$ cat config.mk
export PLATFORM = asap7
export DESIGN_NAME = uart_param
export DESIGN_NICKNAME = d
export VERILOG_FILES = /design/src/rtl/uart_pkg.sv /design/src/rtl/uart_baud_tick.sv /design/src/rtl/uart_param.sv
export SDC_FILE = /design/constraint.sdc
export NUM_CORES = 1
export LEC_CHECK = 0
export BUFFER_PORTS_ARGS = -buffer_cell BUFx2_ASAP7_75t_R
export CAP_MARGIN = 5
export CORE_ASPECT_RATIO = 1.4
export CORE_MARGIN = 1.2
export CORE_UTILIZATION = 45
export CORNER = BC
export DETAILED_ROUTE_END_ITERATION = 6
export SYNTH_ARGS = -nofsm -noshare
export SYNTH_HDL_FRONTEND = slang
export SYNTH_SLANG_ARGS = --single-unit
$ cat constraint.sdc
# times in ps, capacitances in fF
create_clock -name clk -period 223 [get_ports clk]
set_clock_uncertainty 5 [all_clocks]
set_input_delay 44.6 -clock clk [delete_from_list [all_inputs] [get_ports clk]]
set_output_delay 44.6 -clock clk [all_outputs]
set_load 2 [all_outputs]
$ cat src/rtl/uart_pkg.sv
// Shared definitions for uart_param: parity encodings, frame FSM states and the parity helper.
package uart_pkg;

    localparam logic [1:0] PAR_NONE = 2'd0;
    localparam logic [1:0] PAR_ODD  = 2'd1;
    localparam logic [1:0] PAR_EVEN = 2'd2;

    typedef enum logic [2:0] {
        ST_IDLE,
        ST_START,
        ST_DATA,
        ST_PARITY,
        ST_STOP
    } uart_state_e;

    // Payload is zero-extended to 9 bits; the padding does not change the XOR.
    function automatic logic parity_bit(input logic [8:0] data, input logic [1:0] par);
        return (par == PAR_ODD) ? ~^data : ^data;
    endfunction

endpackage

$ cat src/rtl/uart_baud_tick.sv
// Restartable modulo-CLK_DIV counter with wrap, mid-bit and one-before-wrap ticks.
module uart_baud_tick #(
    parameter int CLK_DIV = 104
) (
    input  logic clk,
    input  logic rst,
    input  logic restart,
    output logic tick,
    output logic half_tick,
    output logic pre_tick
);

    localparam int CW = $clog2(CLK_DIV);
    localparam logic [CW-1:0] LAST = CW'(CLK_DIV - 1);
    localparam logic [CW-1:0] HALF = CW'(CLK_DIV / 2);
    localparam logic [CW-1:0] PRE  = CW'(CLK_DIV - 2);

    logic [CW-1:0] cnt_q, cnt_d;

    always_comb begin
        if (restart || cnt_q == LAST) cnt_d = '0;
        else                          cnt_d = cnt_q + 1'b1;
    end

    always_ff @(posedge clk or posedge rst) begin
        if (rst) cnt_q <= '0;
        else     cnt_q <= cnt_d;
    end

    assign tick      = (cnt_q == LAST);
    assign half_tick = (cnt_q == HALF);
    assign pre_tick  = (cnt_q == PRE);

endmodule

$ cat src/rtl/uart_param.sv
// Parametrised full-duplex UART (DATA_BITS, PARITY, STOP_BITS) with valid/ready TX and flagged RX.
// Optional UART_LOOPBACK_EN adds a loopback input routing the registered tx into the receiver.
module uart_param
    import uart_pkg::*;
#(
    parameter int CLK_DIV   = 104,
    parameter int DATA_BITS = 8,
    parameter int PARITY    = 0,
    parameter int STOP_BITS = 1
) (
    input  logic                 clk,
    input  logic                 rst,
`ifdef UART_LOOPBACK_EN
    input  logic                 loopback,
`endif
    input  logic                 rx,
    output logic                 tx,
    input  logic [DATA_BITS-1:0] tx_data,
    input  logic                 tx_valid,
    output logic                 tx_ready,
    output logic [DATA_BITS-1:0] rx_data,
    output logic                 rx_valid,
    output logic                 rx_parity_err,
    output logic                 rx_frame_err
);

    localparam int BW = $clog2(DATA_BITS);
    localparam logic [BW-1:0] LAST_BIT  = BW'(DATA_BITS - 1);
    localparam logic [BW-1:0] LAST_STOP = BW'(STOP_BITS - 1);
    localparam logic [1:0]    PAR       = 2'(PARITY);

    uart_state_e          tx_state_q, tx_state_d;
    logic [DATA_BITS-1:0] tx_word_q, tx_word_d;
    logic [BW-1:0]        tx_bit_q, tx_bit_d;
    logic                 tx_q, tx_d, tx_ready_q, tx_ready_d;
    logic                 tx_restart, tx_tick, tx_pre_tick, tx_half_unused, tx_accept;

    uart_state_e          rx_state_q, rx_state_d;
    logic [DATA_BITS-1:0] rx_word_q, rx_word_d, rx_data_q, rx_data_d;
    logic [BW-1:0]        rx_bit_q, rx_bit_d;
    logic                 rx_par_q, rx_par_d, rx_perr_q, rx_perr_d, rx_ferr_q, rx_ferr_d;
    logic                 rx_valid_q, rx_valid_d;
    logic                 rx_meta_q, rx_sync_q, rx_prev_q, rx_in, rx_fall;
    logic                 rx_restart, rx_half, rx_tick_unused, rx_pre_unused;

    uart_baud_tick #(.CLK_DIV(CLK_DIV)) u_tx_baud (
        .clk(clk), .rst(rst), .restart(tx_restart),
        .tick(tx_tick), .half_tick(tx_half_unused), .pre_tick(tx_pre_tick)
    );

    uart_baud_tick #(.CLK_DIV(CLK_DIV)) u_rx_baud (
        .clk(clk), .rst(rst), .restart(rx_restart),
        .tick(rx_tick_unused), .half_tick(rx_half), .pre_tick(rx_pre_unused)
    );

    assign tx_accept = tx_valid && tx_ready_q;

    always_comb begin
        tx_state_d = tx_state_q;
        tx_word_d  = tx_word_q;
        tx_bit_d   = tx_bit_q;
        tx_d       = tx_q;
        tx_ready_d = tx_ready_q;
        tx_restart = 1'b0;
        case (tx_state_q)
            ST_IDLE: begin
                tx_d = 1'b1;
                if (tx_accept) begin
                    tx_word_d  = tx_data;
                    tx_d       = 1'b0;
                    tx_ready_d = 1'b0;
                    tx_restart = 1'b1;
                    tx_state_d = ST_START;
                end
            end
            ST_START: if (tx_tick) begin
                tx_d       = tx_word_q[0];
                tx_bit_d   = '0;
                tx_state_d = ST_DATA;
            end
            ST_DATA: if (tx_tick) begin
                if (tx_bit_q == LAST_BIT) begin
                    tx_bit_d = '0;
                    if (PAR != PAR_NONE) begin
                        tx_d       = parity_bit(9'(tx_word_q), PAR);
                        tx_state_d = ST_PARITY;
                    end else begin
                        tx_d       = 1'b1;
                        tx_state_d = ST_STOP;
                    end
                end else begin
                    tx_bit_d = tx_bit_q + 1'b1;
                    tx_d     = tx_word_q[tx_bit_q + 1'b1];
                end
            end
            ST_PARITY: if (tx_tick) begin
                tx_d       = 1'b1;
                tx_state_d = ST_STOP;
            end
            ST_STOP: begin
                // Ready is raised one cycle early so a word can chain onto the final stop edge.
                if (tx_pre_tick && tx_bit_q == LAST_STOP) tx_ready_d = 1'b1;
                if (tx_tick) begin
                    if (tx_bit_q != LAST_STOP) begin
                        tx_bit_d = tx_bit_q + 1'b1;
                    end else if (tx_accept) begin
                        tx_word_d  = tx_data;
                        tx_d       = 1'b0;
                        tx_ready_d = 1'b0;
                        tx_restart = 1'b1;
                        tx_state_d = ST_START;
                    end else begin
                        tx_state_d = ST_IDLE;
                    end
                end
            end
            default: tx_state_d = ST_IDLE;
        endcase
    end

    always_ff @(posedge clk or posedge rst) begin
        if (rst) begin
            tx_state_q <= ST_IDLE;
            tx_word_q  <= '0;
            tx_bit_q   <= '0;
            tx_q       <= 1'b1;
            tx_ready_q <= 1'b1;
        end else begin
            tx_state_q <= tx_state_d;
            tx_word_q  <= tx_word_d;
            tx_bit_q   <= tx_bit_d;
            tx_q       <= tx_d;
            tx_ready_q <= tx_ready_d;
        end
    end

`ifdef UART_LOOPBACK_EN
    assign rx_in = loopback ? tx_q : rx;
    assign tx    = loopback ? 1'b1 : tx_q;
`else
    assign rx_in = rx;
    assign tx    = tx_q;
`endif

    assign rx_fall = rx_prev_q && !rx_sync_q;

    always_comb begin
        rx_state_d = rx_state_q;
        rx_word_d  = rx_word_q;
        rx_bit_d   = rx_bit_q;
        rx_par_d   = rx_par_q;
        rx_data_d  = rx_data_q;
        rx_perr_d  = rx_perr_q;
        rx_ferr_d  = rx_ferr_q;
        rx_valid_d = 1'b0;
        rx_restart = 1'b0;
        case (rx_state_q)
            ST_IDLE: if (rx_fall) begin
                rx_restart = 1'b1;
                rx_state_d = ST_START;
            end
            ST_START: if (rx_half) begin
                rx_bit_d   = '0;
                rx_state_d = rx_sync_q ? ST_IDLE : ST_DATA;
            end
            ST_DATA: if (rx_half) begin
                rx_word_d[rx_bit_q] = rx_sync_q;
                if (rx_bit_q == LAST_BIT) rx_state_d = (PAR != PAR_NONE) ? ST_PARITY : ST_STOP;
                else                      rx_bit_d   = rx_bit_q + 1'b1;
            end
            ST_PARITY: if (rx_half) begin
                rx_par_d   = rx_sync_q;
                rx_state_d = ST_STOP;
            end
            ST_STOP: if (rx_half) begin
                rx_data_d  = rx_word_q;
                rx_perr_d  = (PAR != PAR_NONE) && (rx_par_q != parity_bit(9'(rx_word_q), PAR));
                rx_ferr_d  = !rx_sync_q;
                rx_valid_d = 1'b1;
                rx_state_d = ST_IDLE;
            end
            default: rx_state_d = ST_IDLE;
        endcase
    end

    always_ff @(posedge clk or posedge rst) begin
        if (rst) begin
            rx_meta_q  <= 1'b1;
            rx_sync_q  <= 1'b1;
            rx_prev_q  <= 1'b1;
            rx_state_q <= ST_IDLE;
            rx_word_q  <= '0;
            rx_bit_q   <= '0;
            rx_par_q   <= 1'b0;
            rx_data_q  <= '0;
            rx_perr_q  <= 1'b0;
            rx_ferr_q  <= 1'b0;
            rx_valid_q <= 1'b0;
        end else begin
            rx_meta_q  <= rx_in;
            rx_sync_q  <= rx_meta_q;
            rx_prev_q  <= rx_sync_q;
            rx_state_q <= rx_state_d;
            rx_word_q  <= rx_word_d;
            rx_bit_q   <= rx_bit_d;
            rx_par_q   <= rx_par_d;
            rx_data_q  <= rx_data_d;
            rx_perr_q  <= rx_perr_d;
            rx_ferr_q  <= rx_ferr_d;
            rx_valid_q <= rx_valid_d;
        end
    end

    assign tx_ready      = tx_ready_q;
    assign rx_data       = rx_data_q;
    assign rx_valid      = rx_valid_q;
    assign rx_parity_err = rx_perr_q;
    assign rx_frame_err  = rx_ferr_q;

endmodule

==> run metrics, run 1 <==
outcome=completed; Internal=around 620 µW; IO Count=25; RSZ-0062 raised after global routing=no; hold path start=rx; Finish-stage setup viols=0; post-detailed-route via-to-cell ratio=6.01; Combinational Power Share=0.254; setup tns final=0 ps; crit start category=flop; WL/cell=~1.6 µm; M2 wire length=approximately 280 µm; Worst-path clk slew=14 ps; Hold Path Sink=rx_meta_q$_DFF_PP1_; critical path's largest stage delay=between 50 and 60 ps; vias in the first global route=between 2000 and 3000; CTS tree=done; power share of the clock group=0.369; slowest cell on the critical path=DFFASRHQNx1; ANT cells=0; Port Buf Inserts=23; dpl hpwl=about 600 µm; Sw Pwr=~300 µW; Pleak=0.0290 µW; Crit path required time=250 ps; worst vdd ir=about 4.3 mV; core area=just under 100 µm²; Routed WL=782 µm; Longest Clk Path Bufs=2; Initial Utilization=0.462; R2R depth=5; Skew-Pair Late Insertion Delay=between 40 and 50 ps; Yosys warning count=1; FF-to-FF End=tx_word_q[4]$_DFFE_PP0P_; DR WL M3=between 400 and 500 µm; Die W=between 10 and 15 µm; post-route ant nets=0; layout net count=~420; MaxCap Viol Count=0; Reg power frac=0.377; Die Ht=roughly 14 µm; sequential area share after synthesis=0.478; hold path cells=2; worst slew pin tran=between 70 and 80 ps; crit-path cells=NOR3x2 -> AND5x2 -> AO21x1 -> NAND2x2 -> OA21x2; clk sinks=57; global-route wire length before repair=roughly 1300 µm; placed inst area=51.9 µm²; Synth Instances=between 300 and 400; Avg Synthesized Cell Area=approximately 0.14 µm²; CP endpoint kind=flop; die area=155 µm²; #FFs+latches synth=57; P per Cell Area=between 15000 and 20000 mW/mm²; CP top delay family=simple AND/OR/NAND/NOR gates; post-layout instance area=53.8 µm²; CP max FO=10; Fmax achieved=4860 MHz; Worst R2R Setup Slack=~17 ps; Crit Path Category=flop to flop; DR vias=around 3000; Slew Limit Fails=0; # H-tree levels=3; All-Layer GR Usage=0.0644; switch share=0.328; fillers=roughly 550; crit path time final=about 210 ps; RR Startpoint=u_tx_baud.cnt_q[1]$_DFF_PP0_; Worst slew margin=0.766; Row Count=43; CTS root buffer=BUFx4; area grow syn2layout=19.0%; Detailed Route Iter0 Violations=81; TritonRoute pass-1 iters=4; Pwr Total=about 920 µW; Critical path buffers and inverters=0; crit share post-route=0.923; DRC errors left=0; Hold WC Path Type=input port to flop; Worst Path Arrival=roughly 230 ps; CTS Buf Count=9; Placer Congestion=roughly 0.53; largest net degree at the start of global routing=20; Mapped Area=~45 µm²; share of layout cells above drive strength 1=0.295; Netlist cell types=34; M4 wire length=between 30 and 40 µm; grt ovf=0; FFs w/ async S/R, synth=1.00; Final Hold Viols=0; dominant synthesized flop cell=DFFASRHQNx1
[per-stage QoR]
stage / cells / setup WS, ps / hold WS (ps) / utilization
2_1_floorplan: 373 / 17.7 / 25.8 / -
3_3_place_gp: 483 / 22.6 / 27.6 / 0.531
3_5_place_dp: 483 / 20.6 / 27.1 / 0.531
4_1_cts: 499 / 17.7 / 3.91 / 0.550
5_1_grt: 499 / 10.8 / 2.57 / 0.550
6_report: 499 / 17.1 / 5.44 / 0.550
[per-layer routing]
metal,part of all wire,global-route usage,up-vias
M1,-,-,1191
M2,0.36,0.126,1682
M3,0.56,0.142,102
M4,0.047,0.0205,26
M5,0.033,0.0240,0
M6,0,0,0
M7,0,0,-
[power by group through the flow]
| stage | registers (µW) | clock network (µW) | logic (µW) |
|---|---|---|---|
| 6_report | 348 | 340 | 235 |
| 5_1_grt | 351 | 356 | 246 |
| 4_1_cts | 348 | 345 | 234 |
| 3_5_place_dp | 354 | 0 | 233 |
| 3_3_place_gp | 355 | 0 | 232 |
| 2_1_floorplan | 350 | 0 | 209 |
[area by class of cell]
cell class | count | area (µm²) | share of cell area
Multi-Input combinational cell | 197 | 20.1 | 0.373
Tap cell | 86 | 2.51 | 0.0466
Clock buffer | 14 | 1.76 | 0.0328
Sequential cell | 57 | 21.6 | 0.402
Tie cell | 58 | 2.54 | 0.0472
Timing Repair Buffer | 40 | 3.21 | 0.0596
Inverter | 46 | 2.01 | 0.0374
Clock inverter | 1 | 0.0729 | 0.00136
[cells in the final DEF (no fill, tap or decap), types with 9 or more instances in the layout]
cell / n
OA21x2: 26
AOI21x1: 10
BUFx2: 26
OR3x1: 12
AO21x1: 18
BUFx3: 15
DFFASRHQNx1: 57
INVx1: 46
BUFx4: 9
AND3x1: 27
AND2x2: 14
AND4x1: 13
TIEHIx1: 57
NAND2x1: 25
[logic make-up (layout without fill, tap and decap cells)]
logic type / count (synthesis) / count (layout) / share of synthesized area
AO/OA/AOI/OAI: 71 / 71 / 0.165
XOR/XNOR: 7 / 7 / 0.0248
buffers and inverters: 61 / 101 / 0.0761
flip-flops: 57 / 57 / 0.478
other: 2 / 58 / 0.00193
AND/OR/NAND/NOR: 119 / 119 / 0.254
[flip-flops by register name, indices dropped and copies added, names as in the netlist, 3 cells and up]
signal and cells:
tx_state_q 3, tx_bit_q 3, rx_bit_q 3, rx_state_q 3, u_rx_baud.cnt_q 7, rx_data 8
rx_word_q 8, tx_word_q 8, u_tx_baud.cnt_q 7
[cells in the mapped netlist (all sizes together) (4+ instances only)]
| cell type | number | area (µm²) |
|---|---|---|
| DFFASRHQN | 57 | 21.6 |
| INV | 46 | 2.01 |
| AND3 | 27 | 2.36 |
| NAND2 | 26 | 2.33 |
| OA21 | 26 | 2.65 |
| AO21 | 20 | 1.78 |
| AND2 | 16 | 1.52 |
| BUF | 15 | 1.43 |
| AND4 | 13 | 1.33 |
| OR3 | 13 | 1.18 |
| AOI21 | 10 | 1.17 |
| NOR2 | 6 | 0.525 |
| OA211 | 6 | 0.700 |
| OAI21 | 6 | 0.700 |
| OR4 | 6 | 0.612 |
| OR2 | 5 | 0.437 |
| XNOR2 | 4 | 0.642 |
[repair_timing]
action	CTS	global route
setup buffers	0	0
gates resized for setup	0	0
hold buffers	1	0
hold endpoints to repair	1	0
[worst max-delay path by stage]
stage | from | end | slack [ps] | cells after the start
finish | u_tx_baud.cnt_q[1]$_DFF_PP0_ | tx_word_q[4]$_DFFE_PP0P_ | 17 | 5
global route | u_tx_baud.cnt_q[2]$_DFF_PP0_ | tx_state_q[1]$_DFFE_PP0P_ | 11 | 6
CTS | u_tx_baud.cnt_q[1]$_DFF_PP0_ | tx_word_q[2]$_DFFE_PP0P_ | 18 | 5
detailed placement | u_tx_baud.cnt_q[1]$_DFF_PP0_ | tx_word_q[3]$_DFFE_PP0P_ | 21 | 5
global placement | u_tx_baud.cnt_q[1]$_DFF_PP0_ | tx_word_q[3]$_DFFE_PP0P_ | 23 | 5
floorplan | rst | rx_meta_q$_DFF_PP1_ | 18 | 1
Power figures use the tool's default switching activity.
==> run 2: changes to the inputs <==
--- a/config.mk
+++ b/config.mk
@@ -5,13 +5,13 @@
 export SDC_FILE = /design/constraint.sdc
 export NUM_CORES = 1
 export LEC_CHECK = 0
-export BUFFER_PORTS_ARGS = -buffer_cell BUFx2_ASAP7_75t_R
 export CAP_MARGIN = 5
 export CORE_ASPECT_RATIO = 1.4
 export CORE_MARGIN = 1.2
 export CORE_UTILIZATION = 45
 export CORNER = BC
 export DETAILED_ROUTE_END_ITERATION = 6
+export DONT_BUFFER_PORTS = 1
 export SYNTH_ARGS = -nofsm -noshare
 export SYNTH_HDL_FRONTEND = slang
 export SYNTH_SLANG_ARGS = --single-unit
==> run 2 against run 1 <==
  * Register-to-register slack got worse by 7 ps
  * First-iteration DRC count is 20% lower
  * Sequential cell count unchanged
  * Total power shrank 0.45%
  * Hold slack worse by 0.94 ps
  * Largest power group unchanged
  * Highest routed layer unchanged
==> run metrics, run 2 (same netlist as run 1, synthesis figures left out) <==
Reg power frac=0.380 (+0.003); # H-tree levels=3 (unchanged); All-Layer GR Usage=0.0649 (+0.000429); vias in the first global route=2909 (+3.0%); RSZ-0062 raised after global routing=no; setup tns final=0 ps (unchanged); Sw Pwr=302 µW (-0.20%); CP endpoint kind=flop; Die Ht=14.3 µm (unchanged); P per Cell Area=17500 mW/mm² (+2.0%); Internal=616 µW (-0.57%); Crit path required time=250 ps (about the same); Critical path buffers and inverters=0 (unchanged); core area=97.8 µm² (unchanged); share of layout cells above drive strength 1=0.263 (-0.0321); IO Count=25 (unchanged); CTS tree=done; DRC errors left=0 (unchanged); Worst R2R Setup Slack=10 ps (-7 ps); switch share=0.329 (+0.000818); post-detailed-route via-to-cell ratio=6.27 (+4.3%); largest net degree at the start of global routing=58 (+190%); Setup crit start=u_tx_baud.cnt_q[1]$_DFF_PP0_; CTS root buffer=BUFx4; power share of the clock group=0.369 (about the same); layout net count=404 (-4.0%); Crit Path Category=flop to flop; Port Buf Inserts=0 (-100%); hold path cells=2 (unchanged); Die W=10.9 µm (unchanged); Skew-Pair Late Insertion Delay=45 ps (about the same); Worst Path Arrival=240 ps (+7 ps); most frequent cells in the layout=DFFASRHQNx1 (57), TIEHIx1 (57), INVx1 (46); CP top delay family=simple AND/OR/NAND/NOR gates; Detailed Route Iter0 Violations=65 (-20%); TritonRoute pass-1 iters=2 (-2); Hold Path Sink=rx_meta_q$_DFF_PP1_; grt ovf=0 (unchanged); Initial Utilization=0.462 (unchanged); worst vdd ir=4.06 mV (-4.7%); CTS Buf Count=9 (unchanged); outcome=completed; dpl hpwl=578 µm (-4.0%); Row Count=43 (unchanged); Worst slew margin=0.747 (-0.0185); critical path's largest stage delay=61 ps (+4 ps); Pwr Total=919 µW (-0.45%); RR Startpoint=u_tx_baud.cnt_q[1]$_DFF_PP0_; hold path start=rx; CP max FO=10 (unchanged); Placer Congestion=0.525 (-1.1%); global-route wire length before repair=1320 µm (+0.15%); Slew Limit Fails=0 (unchanged); area grow syn2layout=16.1%; worst slew pin tran=80.8 ps (+5.91 ps); FF-to-FF End=tx_word_q[5]$_DFFE_PP0P_; Fmax achieved=4700 MHz (-3.3%); Final Hold Viols=0 (unchanged); Longest Clk Path Bufs=2 (unchanged); post-route ant nets=0 (unchanged); Pleak=0.0279 µW (-3.8%); crit start category=flop; MaxCap Viol Count=0 (unchanged); Routed WL=794 µm (+1.5%); Finish-stage setup viols=0 (unchanged); crit-path cells=NOR3x2 -> AND5x2 -> AO21x1 -> NAND2x2 -> OA21x2; Hold WC Path Type=input port to flop; clk sinks=57 (unchanged); DR vias=3016 (+0.50%); slowest cell on the critical path=DFFASRHQNx1; WL/cell=1.65 µm (+5.3%); Combinational Power Share=0.251 (-0.003); crit path time final=213 ps (+6.95 ps); Worst-path clk slew=14 ps (about the same); R2R depth=5 (unchanged); die area=155 µm² (unchanged); crit share post-route=0.954 (+0.0311); ANT cells=0 (unchanged)
==> run 2: cell count changes in the layout (fill, tap and decap cells not counted) <==
cell and delta:
BUFx12 -1, BUFx2 -16, BUFx3 -3, BUFx8 +2
INVx3 -1, INVx4 +1
==> run 2: how the worst max path moves through the flow <==
stage | slack [ps] | cells past startpoint | to
6_report | 10 | 5 | tx_word_q[5]$_DFFE_PP0P_
3_3_place_gp | 16 | 5 | tx_word_q[3]$_DFFE_PP0P_
5_1_grt | 6 | 5 | tx_word_q[4]$_DFFE_PP0P_
3_5_place_dp | 14 | 5 | tx_word_q[0]$_DFFE_PP0P_
2_1_floorplan | 18 | 1 | rx_meta_q$_DFF_PP1_
4_1_cts | 12 | 5 | tx_word_q[0]$_DFFE_PP0P_
==> run 2: per-layer routing <==
metal	global-route usage	routed length [µm]	vias up
M5	0.0228	23	0
M3	0.150	455	107
M6	0	0	0
M2	0.119	268	1728
M7	0	0	-
M4	0.0208	46	25
M1	-	-	1156
==> run 2: cell type report <==
class | count | area (µm²)
timing repair buffer | 23 | 1.92
clock inverter | 1 | 0.0875
tap | 86 | 2.51
clock buffer | 13 | 1.74
inverter | 46 | 2.01
fill | 536 | 45.3
sequential | 57 | 21.6
tie | 58 | 2.54
multi-input combinational | 197 | 20.1
==> run 2: timing repair <==
action,CTS,global route
hold buffers,10,0
resized for setup,0,0
hold endpoints to repair,9,0
setup buffers,0,0
==> run 2: power by group through the flow <==
stage          Clock, µW  Combinational [µW]  Sequential, µW
5_1_grt              358                 242             352
6_report             339                 230             349
2_1_floorplan          0                 209             350
3_5_place_dp           0                 225             355
3_3_place_gp           0                 224             355
4_1_cts              345                 230             349
==> run 2: stage by stage <==
| stage | utilization | setup WS [ps] | instance area (µm²) | instances | hold WS (ps) |
|---|---|---|---|---|---|
| 2_1_floorplan | - | 17.7 | 47.7 | 373 | 25.8 |
| 5_1_grt | 0.537 | 6.09 | 52.5 | 481 | 1.70 |
| 6_report | 0.537 | 10.2 | 52.5 | 481 | 4.50 |
| 3_3_place_gp | 0.511 | 16.3 | 50.0 | 457 | 26.5 |
| 3_5_place_dp | 0.511 | 14.3 | 50.0 | 457 | 27.0 |
| 4_1_cts | 0.537 | 11.7 | 52.5 | 481 | 3.56 |
==> run 3: changes to the inputs <==
--- a/config.mk
+++ b/config.mk
@@ -5,6 +5,7 @@
 export SDC_FILE = /design/constraint.sdc
 export NUM_CORES = 1
 export LEC_CHECK = 0
+export ABC_AREA = 1
 export CAP_MARGIN = 5
 export CORE_ASPECT_RATIO = 1.4
 export CORE_MARGIN = 1.2
==> run 3 against run 2 <==
  * Clock power is 10% higher
  * Die area rose by 4.4%
  * Area after synthesis increased by 5.4%
  * Via count is 2.7% lower
  * Total power increased by 4.9%
  * Sequential cell count did not move
  * Largest power group is now the clock network
==> run metrics, run 3 <==
critical path's largest stage delay=56 ps (-5 ps); crit path time final=213 ps (+0.186 ps); Pleak=0.0287 µW (+2.9%); most frequent cells in the layout=DFFASRHQNx1 (57), TIEHIx1 (57), INVx1 (51); Internal=649 µW (+5.2%); Worst slew margin=0.753 (+0.00529); Placer Congestion=0.550 (+4.7%); global-route wire length before repair=1240 µm (-5.6%); CP endpoint kind=flop; Fmax achieved=4690 MHz (about the same); outcome=completed; core area=103 µm² (+4.9%); layout net count=435 (+7.7%); Row Count=44 (+2.3%); top-count cell post-synth=DFFASRHQNx1; IO Count=25 (unchanged); Die Ht=14.6 µm (+2.2%); placed inst area=53.2 µm² (+6.5%); power share of the clock group=0.389 (+0.020); CTS tree=done; top cell type's share of synthesized area=0.453 (-0.0245); CTS root buffer=BUFx4; share of layout cells above drive strength 1=0.194 (-0.0694); crit start category=flop; Crit Path Category=flop to flop; Netlist cell types=28 (-18%); dominant synthesized flop cell=DFFASRHQNx1; post-route ant nets=0 (unchanged); TritonRoute pass-1 iters=2 (unchanged); final hold slack=4.42 ps (-0.0772 ps); Skew-Pair Late Insertion Delay=45 ps (about the same); Combinational Power Share=0.259 (+0.008); worst slew pin tran=79.1 ps (-1.69 ps); Hold WC Path Type=input port to flop; MaxCap Viol Count=0 (unchanged); Die W=11.1 µm (+2.1%); Initial Utilization=0.464 (+0.00206); Synth Instances=339 (+6.9%); CP max FO=17 (+7); largest area contributor in the netlist=DFFASRHQNx1; vias in the first global route=2883 (-0.89%); RSZ-0062 raised after global routing=no; CTS Buf Count=9 (unchanged); Detailed Route Iter0 Violations=61 (-6.2%); crit-path cells=INVx4 -> NOR2x2 -> NAND2x2 -> NOR2x2 -> AOI21x1 -> NOR2x2 -> BUFx6f -> NAND2x1 -> OAI21x1; clk sinks=57 (unchanged); WL/cell=1.39 µm (-16%); Avg Synthesized Cell Area=0.141 µm² (-1.4%); Slew Limit Fails=0 (unchanged); Routed WL=717 µm (-9.7%); Final Hold Viols=0 (unchanged); P per Cell Area=17200 mW/mm² (-1.8%); largest net degree at the start of global routing=27 (-53%); Worst-path clk slew=14 ps (about the same); synth cell count leaders=DFFASRHQNx1 (57), INVx1 (51), NAND2x1 (49); die area=162 µm² (+4.4%); Place WS=15.5 ps (+1.25 ps); #FFs+latches synth=57 (unchanged); ANT cells=0 (unchanged); Finish-stage setup viols=0 (unchanged); sequential area share after synthesis=0.453 (-0.0245); area grow syn2layout=17.7%; Longest Clk Path Bufs=2 (unchanged); placed cells=489 (+7.0%); crit share post-route=0.955 (about the same); grt ovf=0 (unchanged); Synth area leaders=DFFASRHQNx1 (45%), NAND2x1 (9.0%), NOR2x1 (7.3%); Worst Path Arrival=248 ps (+8 ps); post-detailed-route via-to-cell ratio=5.69 (-9.3%); worst vdd ir=5.13 mV (+26%); post-layout instance area=56.1 µm² (+6.9%); Sw Pwr=315 µW (+4.2%); Port Buf Inserts=0 (unchanged); non-filler instance count after layout=516 (+7.3%); slowest cell on the critical path=DFFASRHQNx1; worst setup margin=10.0 ps (-0.185 ps); Yosys warning count=1 (unchanged); FFs w/ async S/R, synth=1.00 (unchanged); Crit path required time=258 ps (+8 ps); DRC errors left=0 (unchanged); All-Layer GR Usage=0.0595 (-0.00533); DR vias=2934 (-2.7%); setup tns final=0 ps (unchanged); Reg power frac=0.352 (-0.028); Mapped Area=47.7 µm² (+5.4%); CP most frequent cell=NOR2x2; switch share=0.327 (-0.00219); dpl hpwl=567 µm (-2.0%); # H-tree levels=3 (unchanged); post-CTS sizing=0 (unchanged)
-- run 3: changes by cell type in the layout (fill, tap and decap cells not counted), moves of 6 or more --
| cell | previous run | this run |
|---|---|---|
| AND3x1 | 27 | 12 |
| NOR2x1 | 6 | 40 |
| AND4x1 | 13 | 1 |
| OR3x1 | 12 | 0 |
| NAND3x1 | 1 | 14 |
| OA211x2 | 6 | 0 |
| OAI21x1 | 6 | 23 |
| NAND2x1 | 25 | 49 |
| NOR3x1 | 0 | 6 |
| OA21x2 | 26 | 7 |
-- run 3: cell type report --
class / count / area (µm²)
Clock buffer: 16 / 2.11
Fill cell: 576 / 46.5
Inverter: 55 / 2.49
Multi-Input combinational cell: 217 / 22.7
Sequential cell: 57 / 21.6
Tap cell: 88 / 2.57
Tie cell: 58 / 2.54
Timing Repair Buffer: 25 / 2.08
-- run 3: cells by family (layout without fill, tap and decap cells) --
kind of cell | count (synthesis) | count (layout) | share of synthesized area
AO/OA/AOI/OAI | 63 | 63 | 0.139
XOR/XNOR | 6 | 6 | 0.0202
buffers and inverters | 63 | 96 | 0.0688
flip-flops | 57 | 57 | 0.453
other | 2 | 58 | 0.00183
AND/OR/NAND/NOR | 148 | 148 | 0.317
-- run 3: layer usage --
layer,track usage,vias to the layer above,wire [µm]
M7,0,-,0
M6,0,0,0
M5,0.0264,0,29
M4,0.0176,29,39
M3,0.126,90,382
M2,0.120,1649,265
M1,-,1166,-
-- run 3: power by group through the flow --
stage,clock [µW],sequential (µW),combinational (µW)
3_3_place_gp,0,346,245
2_1_floorplan,0,346,217
4_1_cts,380,340,251
5_1_grt,394,342,262
3_5_place_dp,0,347,245
6_report,374,340,250
-- run 3: what timing repair did --
item,4_1_cts,5_1_grt
hold buffers,11,0
setup buffers,0,0
hold endpoints to repair,15,0
-- run 3: stage by stage --
| stage | total power (µW) | utilization |
|---|---|---|
| floorplan | 563 | - |
| global placement | 591 | 0.518 |
| detailed placement | 592 | 0.518 |
| CTS | 971 | 0.547 |
| global route | 998 | 0.547 |
| finish | 963 | 0.547 |
-- run 3: worst paths after layout --
check,start,to,slack (ps),cells past startpoint
min in group asynchronous,rst,u_rx_baud.cnt_q[3]$_DFF_PP0_,8,2
max reg2reg,u_tx_baud.cnt_q[3]$_DFF_PP0_,tx_word_q[5]$_DFFE_PP0P_,10,9
min reg2reg,rx_meta_q$_DFF_PP1_,rx_sync_q$_DFF_PP1_,27,1
max,u_tx_baud.cnt_q[3]$_DFF_PP0_,tx_word_q[5]$_DFFE_PP0P_,10,9
max in group asynchronous,rst,tx$_DFFE_PP1P_,137,3
min,rx,rx_meta_q$_DFF_PP1_,4,2
-- run 3: worst max-delay path, delay by kind of cell, from the launching register on --
| kind | cells | cell delay, ps |
|---|---|---|
| AO/OA/AOI/OAI | 2 | 39 |
| buffers and inverters | 2 | 32 |
| flip-flops | 1 | 56 |
| AND/OR/NAND/NOR | 5 | 69 |
